[config.mk]
export PLATFORM = asap7
export DESIGN_NAME = inst_mem_arbiter
export DESIGN_NICKNAME = d
export VERILOG_FILES = /design/src/rtl/inst_mem_arbiter_pkg.sv /design/src/rtl/inst_mem_arbiter_starve_cnt.sv /design/src/rtl/inst_mem_arbiter.sv
export SDC_FILE = /design/constraint.sdc
export NUM_CORES = 1
export LEC_CHECK = 0
export ABC_AREA = 1
export ABC_CLOCK_PERIOD_IN_PS = 190
export BUFFER_PORTS_ARGS = -buffer_cell BUFx4_ASAP7_75t_R
export CORE_MARGIN = 2
export CORE_UTILIZATION = 29
export CORNER = BC
export CTS_CLUSTER_DIAMETER = 40
export DETAILED_ROUTE_END_ITERATION = 10
export PLACE_DENSITY_LB_ADDON = 0.08
export SYNTH_ARGS = -nofsm -noshare
export SYNTH_HDL_FRONTEND = slang
export SYNTH_SLANG_ARGS = --single-unit
[constraint.sdc]
# times in ps, capacitances in fF
create_clock -name clk -period 190 [get_ports clk]
set_input_delay 9.5 -clock clk [delete_from_list [all_inputs] [get_ports clk]]
set_output_delay 9.5 -clock clk [all_outputs]
set_load 2 [all_outputs]
[src/rtl/inst_mem_arbiter_pkg.sv]
// Shared encodings and widths for the instruction-memory boot sequencer/arbiter.
package inst_mem_arbiter_pkg;

  localparam int INST_ADDR_BUS    = 32;
  localparam int INST_BUS         = 32;
  localparam int DEF_STARVE_LIMIT = 4;

  typedef enum logic {
    BOOT = 1'b0,
    RUN  = 1'b1
  } mode_e;

endpackage

[src/rtl/inst_mem_arbiter_starve_cnt.sv]
// Saturating count of consecutive CPU grants taken while the loader waits.
module arb_starve_cnt #(
  parameter int LIMIT = 4
) (
  input  logic clk,
  input  logic rst_n,
  input  logic i_inc,
  input  logic i_clr,
  output logic o_sat
);

  localparam int CW = $clog2(LIMIT + 1);

  logic [CW-1:0] r_cnt;

  assign o_sat = (r_cnt == CW'(LIMIT));

  // NOTE: sequential state uses non-blocking assignments so every flop samples pre-edge values.
  always_ff @(posedge clk or negedge rst_n) begin
    if (!rst_n) begin
      r_cnt <= '0;
    end else if (i_clr) begin
      r_cnt <= '0;
    end else if (i_inc && !o_sat) begin
      r_cnt <= r_cnt + 1'b1;
    end
  end

endmodule

[src/rtl/inst_mem_arbiter.sv]
// Holds the CPU in reset while the loader fills instruction memory, then arbitrates
// the single memory port between fetch (priority) and loader (starvation-bounded).
module inst_mem_arbiter
  import inst_mem_arbiter_pkg::*;
#(
  parameter int DEPTH_LOG2   = 10,
  parameter int STARVE_LIMIT = DEF_STARVE_LIMIT
) (
  input  logic                     clk,
  input  logic                     rst,
  input  logic                     cpu_ce_i,
  input  logic [INST_ADDR_BUS-1:0] cpu_addr_i,
  output logic [INST_BUS-1:0]      cpu_inst_o,
  output logic                     cpu_stall_o,
  output logic                     cpu_rst_o,
  input  logic                     ldr_req_i,
  input  logic                     ldr_we_i,
  input  logic [DEPTH_LOG2-1:0]    ldr_addr_i,
  input  logic [INST_BUS-1:0]      ldr_wdata_i,
  input  logic                     ldr_done_i,
  output logic                     ldr_ack_o,
  output logic [INST_BUS-1:0]      ldr_rdata_o,
  output logic                     mem_ce_o,
  output logic                     mem_we_o,
  output logic [DEPTH_LOG2-1:0]    mem_addr_o,
  output logic [INST_BUS-1:0]      mem_wdata_o,
  input  logic [INST_BUS-1:0]      mem_rdata_i
);

  mode_e               r_mode;
  logic                r_done_seen;
  logic                r_ldr_pend;
  logic                r_cpu_rd;
  logic [INST_BUS-1:0] r_hold;

  logic w_ldr_elig;
  logic w_gnt_cpu;
  logic w_gnt_ldr;
  logic w_sat;
  logic w_unused_addr;

  assign w_unused_addr = ^{cpu_addr_i[INST_ADDR_BUS-1:DEPTH_LOG2+2], cpu_addr_i[1:0]};
  assign w_ldr_elig    = ldr_req_i && !r_ldr_pend;

  // NOTE: every combinational output gets a default first so no path can infer a latch.
  always_comb begin
    w_gnt_cpu = 1'b0;
    w_gnt_ldr = 1'b0;
    if (r_mode == BOOT) begin
      w_gnt_ldr = w_ldr_elig;
    end else if (cpu_ce_i && !w_sat) begin
      w_gnt_cpu = 1'b1;
    end else if (w_ldr_elig) begin
      w_gnt_ldr = 1'b1;
    end else begin
      w_gnt_cpu = cpu_ce_i;
    end
  end

  always_comb begin
    mem_ce_o    = w_gnt_cpu || w_gnt_ldr;
    mem_we_o    = 1'b0;
    mem_addr_o  = '0;
    mem_wdata_o = '0;
    if (w_gnt_cpu) begin
      mem_addr_o = cpu_addr_i[DEPTH_LOG2+1:2];
    end else if (w_gnt_ldr) begin
      mem_we_o    = ldr_we_i;
      mem_addr_o  = ldr_addr_i;
      mem_wdata_o = ldr_wdata_i;
    end
  end

  arb_starve_cnt #(
    .LIMIT (STARVE_LIMIT)
  ) u_starve_cnt (
    .clk   (clk),
    .rst_n (rst),
    .i_inc (w_gnt_cpu && w_ldr_elig),
    .i_clr (w_gnt_ldr || !w_ldr_elig),
    .o_sat (w_sat)
  );

  // A done pulse that lands on a loader grant is remembered until that access acks.
  always_ff @(posedge clk or negedge rst) begin
    if (!rst) begin
      r_mode      <= BOOT;
      r_done_seen <= 1'b0;
    end else if (r_mode == BOOT) begin
      if ((ldr_done_i || r_done_seen) && !w_gnt_ldr) begin
        r_mode      <= RUN;
        r_done_seen <= 1'b0;
      end else if (ldr_done_i) begin
        r_done_seen <= 1'b1;
      end
    end
  end

  always_ff @(posedge clk or negedge rst) begin
    if (!rst) begin
      r_ldr_pend <= 1'b0;
      r_cpu_rd   <= 1'b0;
      r_hold     <= '0;
    end else begin
      r_ldr_pend <= w_gnt_ldr;
      r_cpu_rd   <= w_gnt_cpu;
      if (r_cpu_rd) begin
        r_hold <= mem_rdata_i;
      end
    end
  end

  assign cpu_rst_o   = (r_mode == BOOT);
  assign cpu_stall_o = (r_mode == BOOT) || (cpu_ce_i && !w_gnt_cpu);
  assign cpu_inst_o  = r_cpu_rd ? mem_rdata_i : r_hold;
  assign ldr_ack_o   = r_ldr_pend;
  assign ldr_rdata_o = r_ldr_pend ? mem_rdata_i : '0;

endmodule

==> results of run 1 <==
-- cells by family after synthesis --
logic type      Yosys count  share of synthesized area [%]
xor+xnor                  1                          0.464
other cells               1                          0.127
flops                    39                           42.8
simple gates            140                           38.8
compound gates           39                           11.6
buf+inv                  28                           6.20
-- state kept, by name (all words and copies together), names as in the netlist --
signal	count
ldr_ack_o	1
r_cpu_rd	1
r_done_seen	1
r_hold	32
r_mode	1
u_starve_cnt.r_cnt	3
-- path summary, 6_finish.rpt --
path,from,endpoint,cells past startpoint
min in group asynchronous,rst,r_hold[16]$_DFF_PN0_,3
hold reg to reg,r_hold[5]$_DFF_PN0_,r_hold[5]$_DFF_PN0_,2
setup / recovery,u_starve_cnt.r_cnt[0]$_DFF_PN0_,mem_wdata_o[31],5
hold / removal,ldr_req_i,r_done_seen$_DFFE_PN0P_,3
max in group asynchronous,rst,r_done_seen$_DFFE_PN0P_,3
setup reg to reg,u_starve_cnt.r_cnt[0]$_DFF_PN0_,u_starve_cnt.r_cnt[2]$_DFF_PN0_,5
-- power by group --
part | switching, mW | total, mW | internal [mW]
clock network | 0.105 | 0.180 | 0.0754
logic | 0.163 | 0.400 | 0.237
registers | 0.0143 | 0.293 | 0.279
total | 0.282 | 0.873 | 0.591
-- repair_timing --
item / CTS / global route
hold endpoints to repair: 74 / 0
setup buffers: 3 / 6
pin swaps: 4 / 17
hold buffers: 69 / 0
gates resized for setup: 23 / 56
gates cloned: 2 / 6
setup endpoints to repair: 77 / 73
-- critical path, stage by stage, from the launching register on --
cell	delay (ps)
DFFASRHQNx1	52
NAND2x2	14
OAI21x1	22
BUFx4	31
AND3x2	23
BUFx4f	14
-- final cells by class --
class | count | area [sq um] | area share (%)
repair buffers | 296 | 29.4 | 43.0
flip-flops and latches | 39 | 14.8 | 21.7
clock inverters | 2 | 0.146 | 0.214
well taps | 78 | 2.27 | 3.33
clock buffers | 6 | 0.583 | 0.854
inverters | 8 | 0.379 | 0.555
tie cells | 39 | 1.71 | 2.50
multi-input cells | 180 | 19.0 | 27.9
-- per-stage QoR --
step	setup WS, ps	TNS, ps
after CTS	-17.0	-555
after floorplan	23.5	0
after global routing	-26.7	-1041
after detailed placement	19.7	0
after global placement	20.1	0
final	-18.9	-689
-- cell usage in the layout (no fill, tap or decap), types with 4 or more instances in the layout --
| cell type | netlist | layout |
|---|---|---|
| AND2x2 | 38 | 37 |
| AND3x1 | 30 | 30 |
| BUFx2 | 14 | 70 |
| BUFx3 | 2 | 10 |
| BUFx4 | 0 | 181 |
| BUFx4f | 0 | 24 |
| BUFx6f | 4 | 14 |
| DFFASRHQNx1 | 39 | 39 |
| INVx1 | 7 | 6 |
| NAND2x1 | 50 | 41 |
| NAND2x2 | 4 | 13 |
| NAND3x1 | 10 | 4 |
| NAND3x2 | 0 | 6 |
| OA21x2 | 33 | 33 |
| TIEHIx1 | 1 | 39 |
-- per-layer routing --
layer  GRT usage [%]  vias to the layer above
M1                 -                     1394
M2              10.2                     1815
M3              11.1                      275
M4              8.15                       98
M5              3.25                        0
M6                 0                        0
M7                 0                        -
==> results.cfg, run 1 <==
[run_status]
status = complete, but fails checks
violations = negative setup slack

[sta]
relSlewSlack_pct = 58.6
final.min_clock_period_ps = 209
hold_viol_final = 0
grt_setup_unrepaired = yes
max_freq_ghz = 4.79
holdWs_ps = 2.54
fin_ws_ps = -18.9
worst_pin_slew_ps = 133
finalSetupViolCount = 43
period_share_pct = 110
fin_worst_skew_ps = 1.96
slew_violations = 0

[finish]
drive_above_1_share_pct = 70.5
fillerInstances = 606
fin_cells = 648
syn_to_final_growth_pct = 97.6
final_cell_area_sq_um = 68.3
diodes = 0
fin_util_pct = 59.7
nNetsFinal = 681

[floorplan]
start_util_pct = 30.2
die-area_sq_um = 222
placementRows = 39
core_area_sq_um = 114
die_h_um = 14.9
ios = 223
die_w_um = 14.9

[clock_tree]
cts_buffer_depth = 2
cts_tree = built
clock_latency_ps = 41
clk_pin_slew_ps = 17
clockRootBuffer = BUFx4
clock_sinks = 39
cts_buffers = 5
htree_levels = 2

[routing]
drt-total-wl_mm = 1.31
drt-vias-per-instance = 5.53
m4_length_um = 288
drtAntennaViolNets = 0
wl_per_cell_um = 2.01
drc_errors = 0
highest_layer = M5
drtIter0Drc = 33
m2_length_um = 387
dr.pass1.iters = 2
wl_m3_um = 539
vias = 3582

[yosys]
netlist.area_leader.share_pct = 42.8
synth_most_common_cell = NAND2x1
ys_ff_latch = 39
ys_top_cells_by_count = 50 x NAND2x1, 39 x DFFASRHQNx1, 38 x AND2x2
synth_cells = 248
avgSynthCellArea_sq_um = 0.139
yosys.area.top_type = DFFASRHQNx1
yosysWarnings = 1
ys_seq_area_share_pct = 42.8
synth_cell_type_count = 21
syn_area_sq_um = 34.6
async_flop_share_pct = 100
synthFlopType = DFFASRHQNx1
synth.area.top_cells = DFFASRHQNx1 43%, NAND2x1 13%, OA21x2 9.7%, AND2x2 9.6%, AND3x1 7.6%

[power_and_ir_drop]
leakage_nw = 43.8
p_total_mw = 0.873
p_per_area_nw_per_um2 = 12800
ir_worst_vdd_uv = 5210

[grt]
grt_pass1_vias = 3494
grt_pass1_wl_mm = 1.87
grt_max_degree = 40
track_usage_pct = 6.50
grt_overflow = 0

[place]
post-place-cells = 554
post_dp_cell_area_sq_um = 58.1
dp_hpwl_mm = 1.01
portBuffers = 200
globalplace.congestion = 0.555

[setup_path]
end_kind = output pin
cp.arrival_ps = 199
reg2reg_slack_ps = 35
required_ps = 181
path_class = flip-flop to output pin
cp-start-kind = flip-flop
cp_max_fo = 8

[worst_hold_path]
hold_path_class = input pin to flip-flop

[run]
maxCapViolations = 0
No activity file was read; power rests on OpenSTA's default activity.
==> run 2, diff against run 1 <==
--- a/config.mk
+++ b/config.mk
@@ -8,8 +8,10 @@
 export ABC_AREA = 1
 export ABC_CLOCK_PERIOD_IN_PS = 190
 export BUFFER_PORTS_ARGS = -buffer_cell BUFx4_ASAP7_75t_R
+export CELL_PAD_IN_SITES_DETAIL_PLACEMENT = 2
+export CELL_PAD_IN_SITES_GLOBAL_PLACEMENT = 2
 export CORE_MARGIN = 2
-export CORE_UTILIZATION = 29
+export CORE_UTILIZATION = 22
 export CORNER = BC
 export CTS_CLUSTER_DIAMETER = 40
 export DETAILED_ROUTE_END_ITERATION = 10
==> run 2 against run 1 <==
Compared with the run above: the flow still finishes with violations (negative setup slack); register-to-register slack lost 4 ps; via count up 4.7%; final cell count rose by 5.2%; worst setup slack gained 3.0 ps; critical path type unchanged; global-route usage fell by 0.10 points; highest routed layer unchanged; fmax rose by 1.5%; final area increased by 6.2%; largest power group unchanged.
==> results.cfg, run 2 (synthesis gave the netlist of run 1 again) <==
[sta]
fin_worst_skew_ps = 1.95
holdWs_ps = 4.23
period_share_pct = 108
final.min_clock_period_ps = 206
finalSetupViolCount = 76
max_freq_ghz = 4.86
slew_violations = 0
worst_pin_slew_ps = 141
relSlewSlack_pct = 55.9
fin_ws_ps = -15.9
grt_setup_unrepaired = yes
hold_viol_final = 0

[clock_tree]
cts_buffer_depth = 2
htree_levels = 2
cts_buffers = 5
clockRootBuffer = BUFx4
clock_latency_ps = 42
clock_sinks = 39
clk_pin_slew_ps = 17
cts_tree = built

[setup_path]
path_cells = NAND2x2 -> OAI21x1 -> BUFx6f -> NAND3x1 -> NAND2x1 -> BUFx4
required_ps = 181
cp.arrival_ps = 196
cp_slowest_cell = DFFASRHQNx1
end_kind = output pin
cp_max_fo = 11
max_stage_delay_ps = 50
cp-start-kind = flip-flop
path_class = flip-flop to output pin

[place]
dp_hpwl_mm = 1.15
dp_slack_ps = 16.1
globalplace.congestion = 0.555
portBuffers = 200

[run]
maxCapViolations = 0

[finish]
diodes = 0
syn_to_final_growth_pct = 110
largest_reg_flops = 32
mostFrequentLayoutCells = 132 x BUFx4, 70 x BUFx2, 47 x BUFx6f
drive_above_1_share_pct = 72.5
top_register = r_hold
fillerInstances = 1011
top_regs = r_hold (32), u_starve_cnt.r_cnt (3)
layout_commonest_cell = BUFx4
nNetsFinal = 704

[run_status]
status = complete, but fails checks
violations = negative setup slack

[power_and_ir_drop]
switching_share_pct = 32.5
p_int_mw = 0.623
p_comb_share_pct = 48.6
pwr-share-seq_pct = 32.1
ir_worst_vdd_uv = 3420
p_sw_mw = 0.299
leakage_nw = 48.3
clkPwrFrac_pct = 19.2
p_per_area_nw_per_um2 = 12700

[grt]
grt_max_degree = 40
grt_pass1_vias = 3835
grt_overflow = 0
grt_pass1_wl_mm = 2.19
track_usage_pct = 6.40

[floorplan]
ios = 223
die_h_um = 16.5
start_util_pct = 22.8
placementRows = 45
die-area_sq_um = 273
core_area_sq_um = 152
die_w_um = 16.5

[routing]
drt-total-wl_mm = 1.60
drtIter0Drc = 65
drt-vias-per-instance = 5.50
drc_errors = 0
wl_per_cell_um = 2.34
dr.pass1.iters = 4
drtAntennaViolNets = 0
vias = 3749

[worst_hold_path]
hold_path_class = input pin to flip-flop
run 2: area by class of cell:
| class | instances | area (sq um) | share of cell area, % |
|---|---|---|---|
| clock inverters | 1 | 0.0729 | 0.101 |
| multi-input cells | 180 | 19.1 | 26.4 |
| flip-flops and latches | 39 | 14.8 | 20.4 |
| repair buffers | 319 | 33.2 | 45.8 |
| tie cells | 39 | 1.71 | 2.35 |
| well taps | 90 | 2.62 | 3.62 |
| inverters | 8 | 0.365 | 0.503 |
| clock buffers | 6 | 0.583 | 0.805 |
run 2: worst max-delay path: cells and delay by family, from the launching register on:
| kind | cells | cell delay, ps |
|---|---|---|
| flops | 1 | 50 |
| compound gates | 1 | 15 |
| buf+inv | 2 | 43 |
| simple gates | 3 | 40 |
run 2: per-stage QoR:
step	setup TNS [ps]	std cells	util [%]	instance area [sq um]	power (mW)
2_1_floorplan	0	286	-	36.2	0.452
3_3_place_gp	0	567	38.6	58.6	0.632
3_5_place_dp	0	567	38.6	58.6	0.635
4_1_cts	-446	652	43.6	66.1	0.855
5_1_grt	-1225	682	47.8	72.5	0.955
6_report	-618	682	47.8	72.5	0.922
run 2: final timing paths:
kind	start	to	slack [ps]	cells after the start
setup / recovery	u_starve_cnt.r_cnt[1]$_DFF_PN0_	mem_addr_o[4]	-16	6
hold / removal	cpu_ce_i	ldr_ack_o$_DFF_PN0_	4	5
setup reg to reg	r_cpu_rd$_DFF_PN0_	r_hold[29]$_DFF_PN0_	31	5
hold reg to reg	r_hold[12]$_DFF_PN0_	r_hold[12]$_DFF_PN0_	45	2
max in group asynchronous	rst	r_hold[30]$_DFF_PN0_	144	3
min in group asynchronous	rst	r_hold[13]$_DFF_PN0_	13	3
run 2: timing repair:
item                                    4_1_cts  5_1_grt
endpoints found under the hold margin        74        0
pin swaps                                    17       41
hold buffers                                 69        0
endpoints found under the setup margin       76       93
setup buffers                                 6       22
cloned                                        3        9
gates resized for setup                      61      113
run 2: power by group through the flow:
stage | registers, mW | clock network, mW | logic [mW]
after floorplan | 0.296 | 0 | 0.156
after global placement | 0.297 | 0 | 0.335
after detailed placement | 0.298 | 0 | 0.338
after CTS | 0.291 | 0.181 | 0.383
after global routing | 0.297 | 0.190 | 0.467
final | 0.296 | 0.177 | 0.449
run 2: layer usage:
metal	global-route usage (%)	wire, um	vias up
M5	3.65	123	0
M4	7.19	296	96
M6	0	0	0
M7	0	0	-
M1	-	-	1441
M2	10.2	499	1916
M3	11.0	677	296
==> run 3, diff against run 2 <==
--- a/config.mk
+++ b/config.mk
@@ -6,16 +6,16 @@
 export NUM_CORES = 1
 export LEC_CHECK = 0
 export ABC_AREA = 1
-export ABC_CLOCK_PERIOD_IN_PS = 190
+export ABC_CLOCK_PERIOD_IN_PS = 170
 export BUFFER_PORTS_ARGS = -buffer_cell BUFx4_ASAP7_75t_R
 export CELL_PAD_IN_SITES_DETAIL_PLACEMENT = 2
 export CELL_PAD_IN_SITES_GLOBAL_PLACEMENT = 2
 export CORE_MARGIN = 2
-export CORE_UTILIZATION = 22
+export CORE_UTILIZATION = 20
 export CORNER = BC
 export CTS_CLUSTER_DIAMETER = 40
 export DETAILED_ROUTE_END_ITERATION = 10
-export PLACE_DENSITY_LB_ADDON = 0.08
+export PLACE_DENSITY_LB_ADDON = 0.1
 export SYNTH_ARGS = -nofsm -noshare
 export SYNTH_HDL_FRONTEND = slang
 export SYNTH_SLANG_ARGS = --single-unit
==> constraint.sdc (replaced) <==
# times in ps, capacitances in fF
create_clock -name clk -period 170 [get_ports clk]
set_input_delay 8.5 -clock clk [delete_from_list [all_inputs] [get_ports clk]]
set_output_delay 8.5 -clock clk [all_outputs]
set_load 2 [all_outputs]
==> run 3 against run 2 <==
Compared with the run above: the flow still finishes with violations (negative setup slack); clock-buffer cell count rose by 2; largest cell class unchanged; worst hold slack got worse by 1.5 ps; die area increased by 7.5%; clock power grew 34%; flip-flop and latch count unchanged.
==> results.cfg, run 3 (synthesis gave the netlist of run 1 again) <==
[floorplan]
die-area_sq_um = 294
die_h_um = 17.1
die_w_um = 17.1
ios = 223
core_area_sq_um = 169
start_util_pct = 20.4
placementRows = 48

[finish]
mostFrequentLayoutCells = 110 x BUFx4, 64 x BUFx6f, 52 x BUFx2
largest_reg_flops = 32
syn_to_final_growth_pct = 117
layout_commonest_cell = BUFx4
top_regs = r_hold (32), u_starve_cnt.r_cnt (3)
drive_above_1_share_pct = 73.9
nNetsFinal = 689
fillerInstances = 1084
diodes = 0
top_register = r_hold
final_cell_area_sq_um = 74.9

[sta]
fin_worst_skew_ps = 2.89
max_freq_ghz = 4.82
worst_pin_slew_ps = 134
period_share_pct = 122
grt_setup_unrepaired = yes
final.min_clock_period_ps = 208
finalSetupViolCount = 77
hold_viol_final = 0
slew_violations = 0
holdWs_ps = 2.73
relSlewSlack_pct = 58.1
fin_ws_ps = -37.5

[power_and_ir_drop]
ir_worst_vdd_uv = 3710
p_per_area_nw_per_um2 = 14700
leakage_nw = 52.6
p_total_mw = 1.10

[place]
globalplace.congestion = 0.545
dp_hpwl_mm = 1.19
post_dp_cell_area_sq_um = 59.2
portBuffers = 200

[worst_hold_path]
hold_path_class = input pin to flip-flop

[grt]
grt_overflow = 0
track_usage_pct = 6.19
grt_pass1_wl_mm = 2.29
grt_max_degree = 40
grt_pass1_vias = 3882

[run_status]
violations = negative setup slack
status = complete, but fails checks

[setup_path]
cp_max_fo = 9
path_class = flip-flop to output pin
required_ps = 162
end_kind = output pin
cp-start-kind = flip-flop
cp.arrival_ps = 199

[routing]
wl_m3_um = 668
drtAntennaViolNets = 0
wl_per_cell_um = 2.32
drc_errors = 0
drtIter0Drc = 43
vias = 3663
dr.pass1.iters = 2
m4_length_um = 275
drt-vias-per-instance = 5.43
drt-total-wl_mm = 1.57
m2_length_um = 505

[clock_tree]
cts_buffers = 5
htree_levels = 2
cts_tree = built
clock_latency_ps = 42
clockRootBuffer = BUFx4
clk_pin_slew_ps = 17
clock_sinks = 39
cts_buffer_depth = 2

[run]
maxCapViolations = 0
==> run 3: cell count changes in the layout (fill, tap and decap cells not counted), sizes merged <==
cell and delta:
BUF -13, INV -1
==> run 3: final cells by class <==
| cell class | instances | area, sq um | area share [%] |
|---|---|---|---|
| multi-input combinational | 180 | 20.6 | 27.5 |
| inverter | 8 | 0.394 | 0.526 |
| timing repair buffer | 304 | 33.7 | 45.0 |
| tie | 39 | 1.71 | 2.28 |
| tap | 96 | 2.80 | 3.74 |
| sequential | 39 | 14.8 | 19.8 |
| clock buffer | 8 | 0.889 | 1.19 |
==> run 3: power breakdown <==
group | internal, mW | switching (mW) | leakage, nW
sequential | 0.312 | 0.0237 | 4.67
combinational | 0.321 | 0.203 | 47.2
clock | 0.125 | 0.113 | 0.696
total | 0.758 | 0.340 | 52.6
==> run 3: worst paths after layout <==
check / from / end / slack (ps) / cells past startpoint
max reg2reg: r_cpu_rd$_DFF_PN0_ / r_hold[30]$_DFF_PN0_ / 6 / 6
min reg2reg: r_done_seen$_DFFE_PN0P_ / r_mode$_DFF_PN0_ / 48 / 3
max: u_starve_cnt.r_cnt[0]$_DFF_PN0_ / mem_addr_o[7] / -38 / 6
max in group asynchronous: rst / r_hold[30]$_DFF_PN0_ / 125 / 3
min in group asynchronous: rst / r_hold[19]$_DFF_PN0_ / 14 / 3
min: ldr_req_i / ldr_ack_o$_DFF_PN0_ / 3 / 4
==> run 3: worst max-delay path, stage by stage, from the launching register on <==
cell,delay [ps]
DFFASRHQNx1,50
NAND2x2,17
OAI21x1,20
BUFx6f,24
NAND3x1,16
NAND2x2,7
BUFx4,19
==> run 3: timing repair <==
item	in CTS	in global routing
endpoints found under the setup margin	97	98
hold endpoints to repair	74	0
pin swaps	38	35
gates resized for setup	140	108
gates cloned	6	3
hold buffers	50	0
setup buffers	26	10
==> run 3: stage by stage <==
stage	std cells	worst slack, ps	utilization, %	TNS [ps]
2_1_floorplan	286	4.52	-	0
3_3_place_gp	576	6.59	34.9	0
3_5_place_dp	576	4.88	34.9	0
4_1_cts	666	-40.2	41.8	-1970
5_1_grt	674	-46.9	44.2	-2618
6_report	674	-37.5	44.2	-1858
==> run 3: layer usage <==
| layer | part of all wire, % | global-route usage [%] |
|---|---|---|
| M2 | 32 | 10.2 |
| M3 | 43 | 11.3 |
| M4 | 18 | 5.94 |
| M5 | 7.3 | 3.28 |
| M6 | 0 | 0 |
| M7 | 0 | 0 |
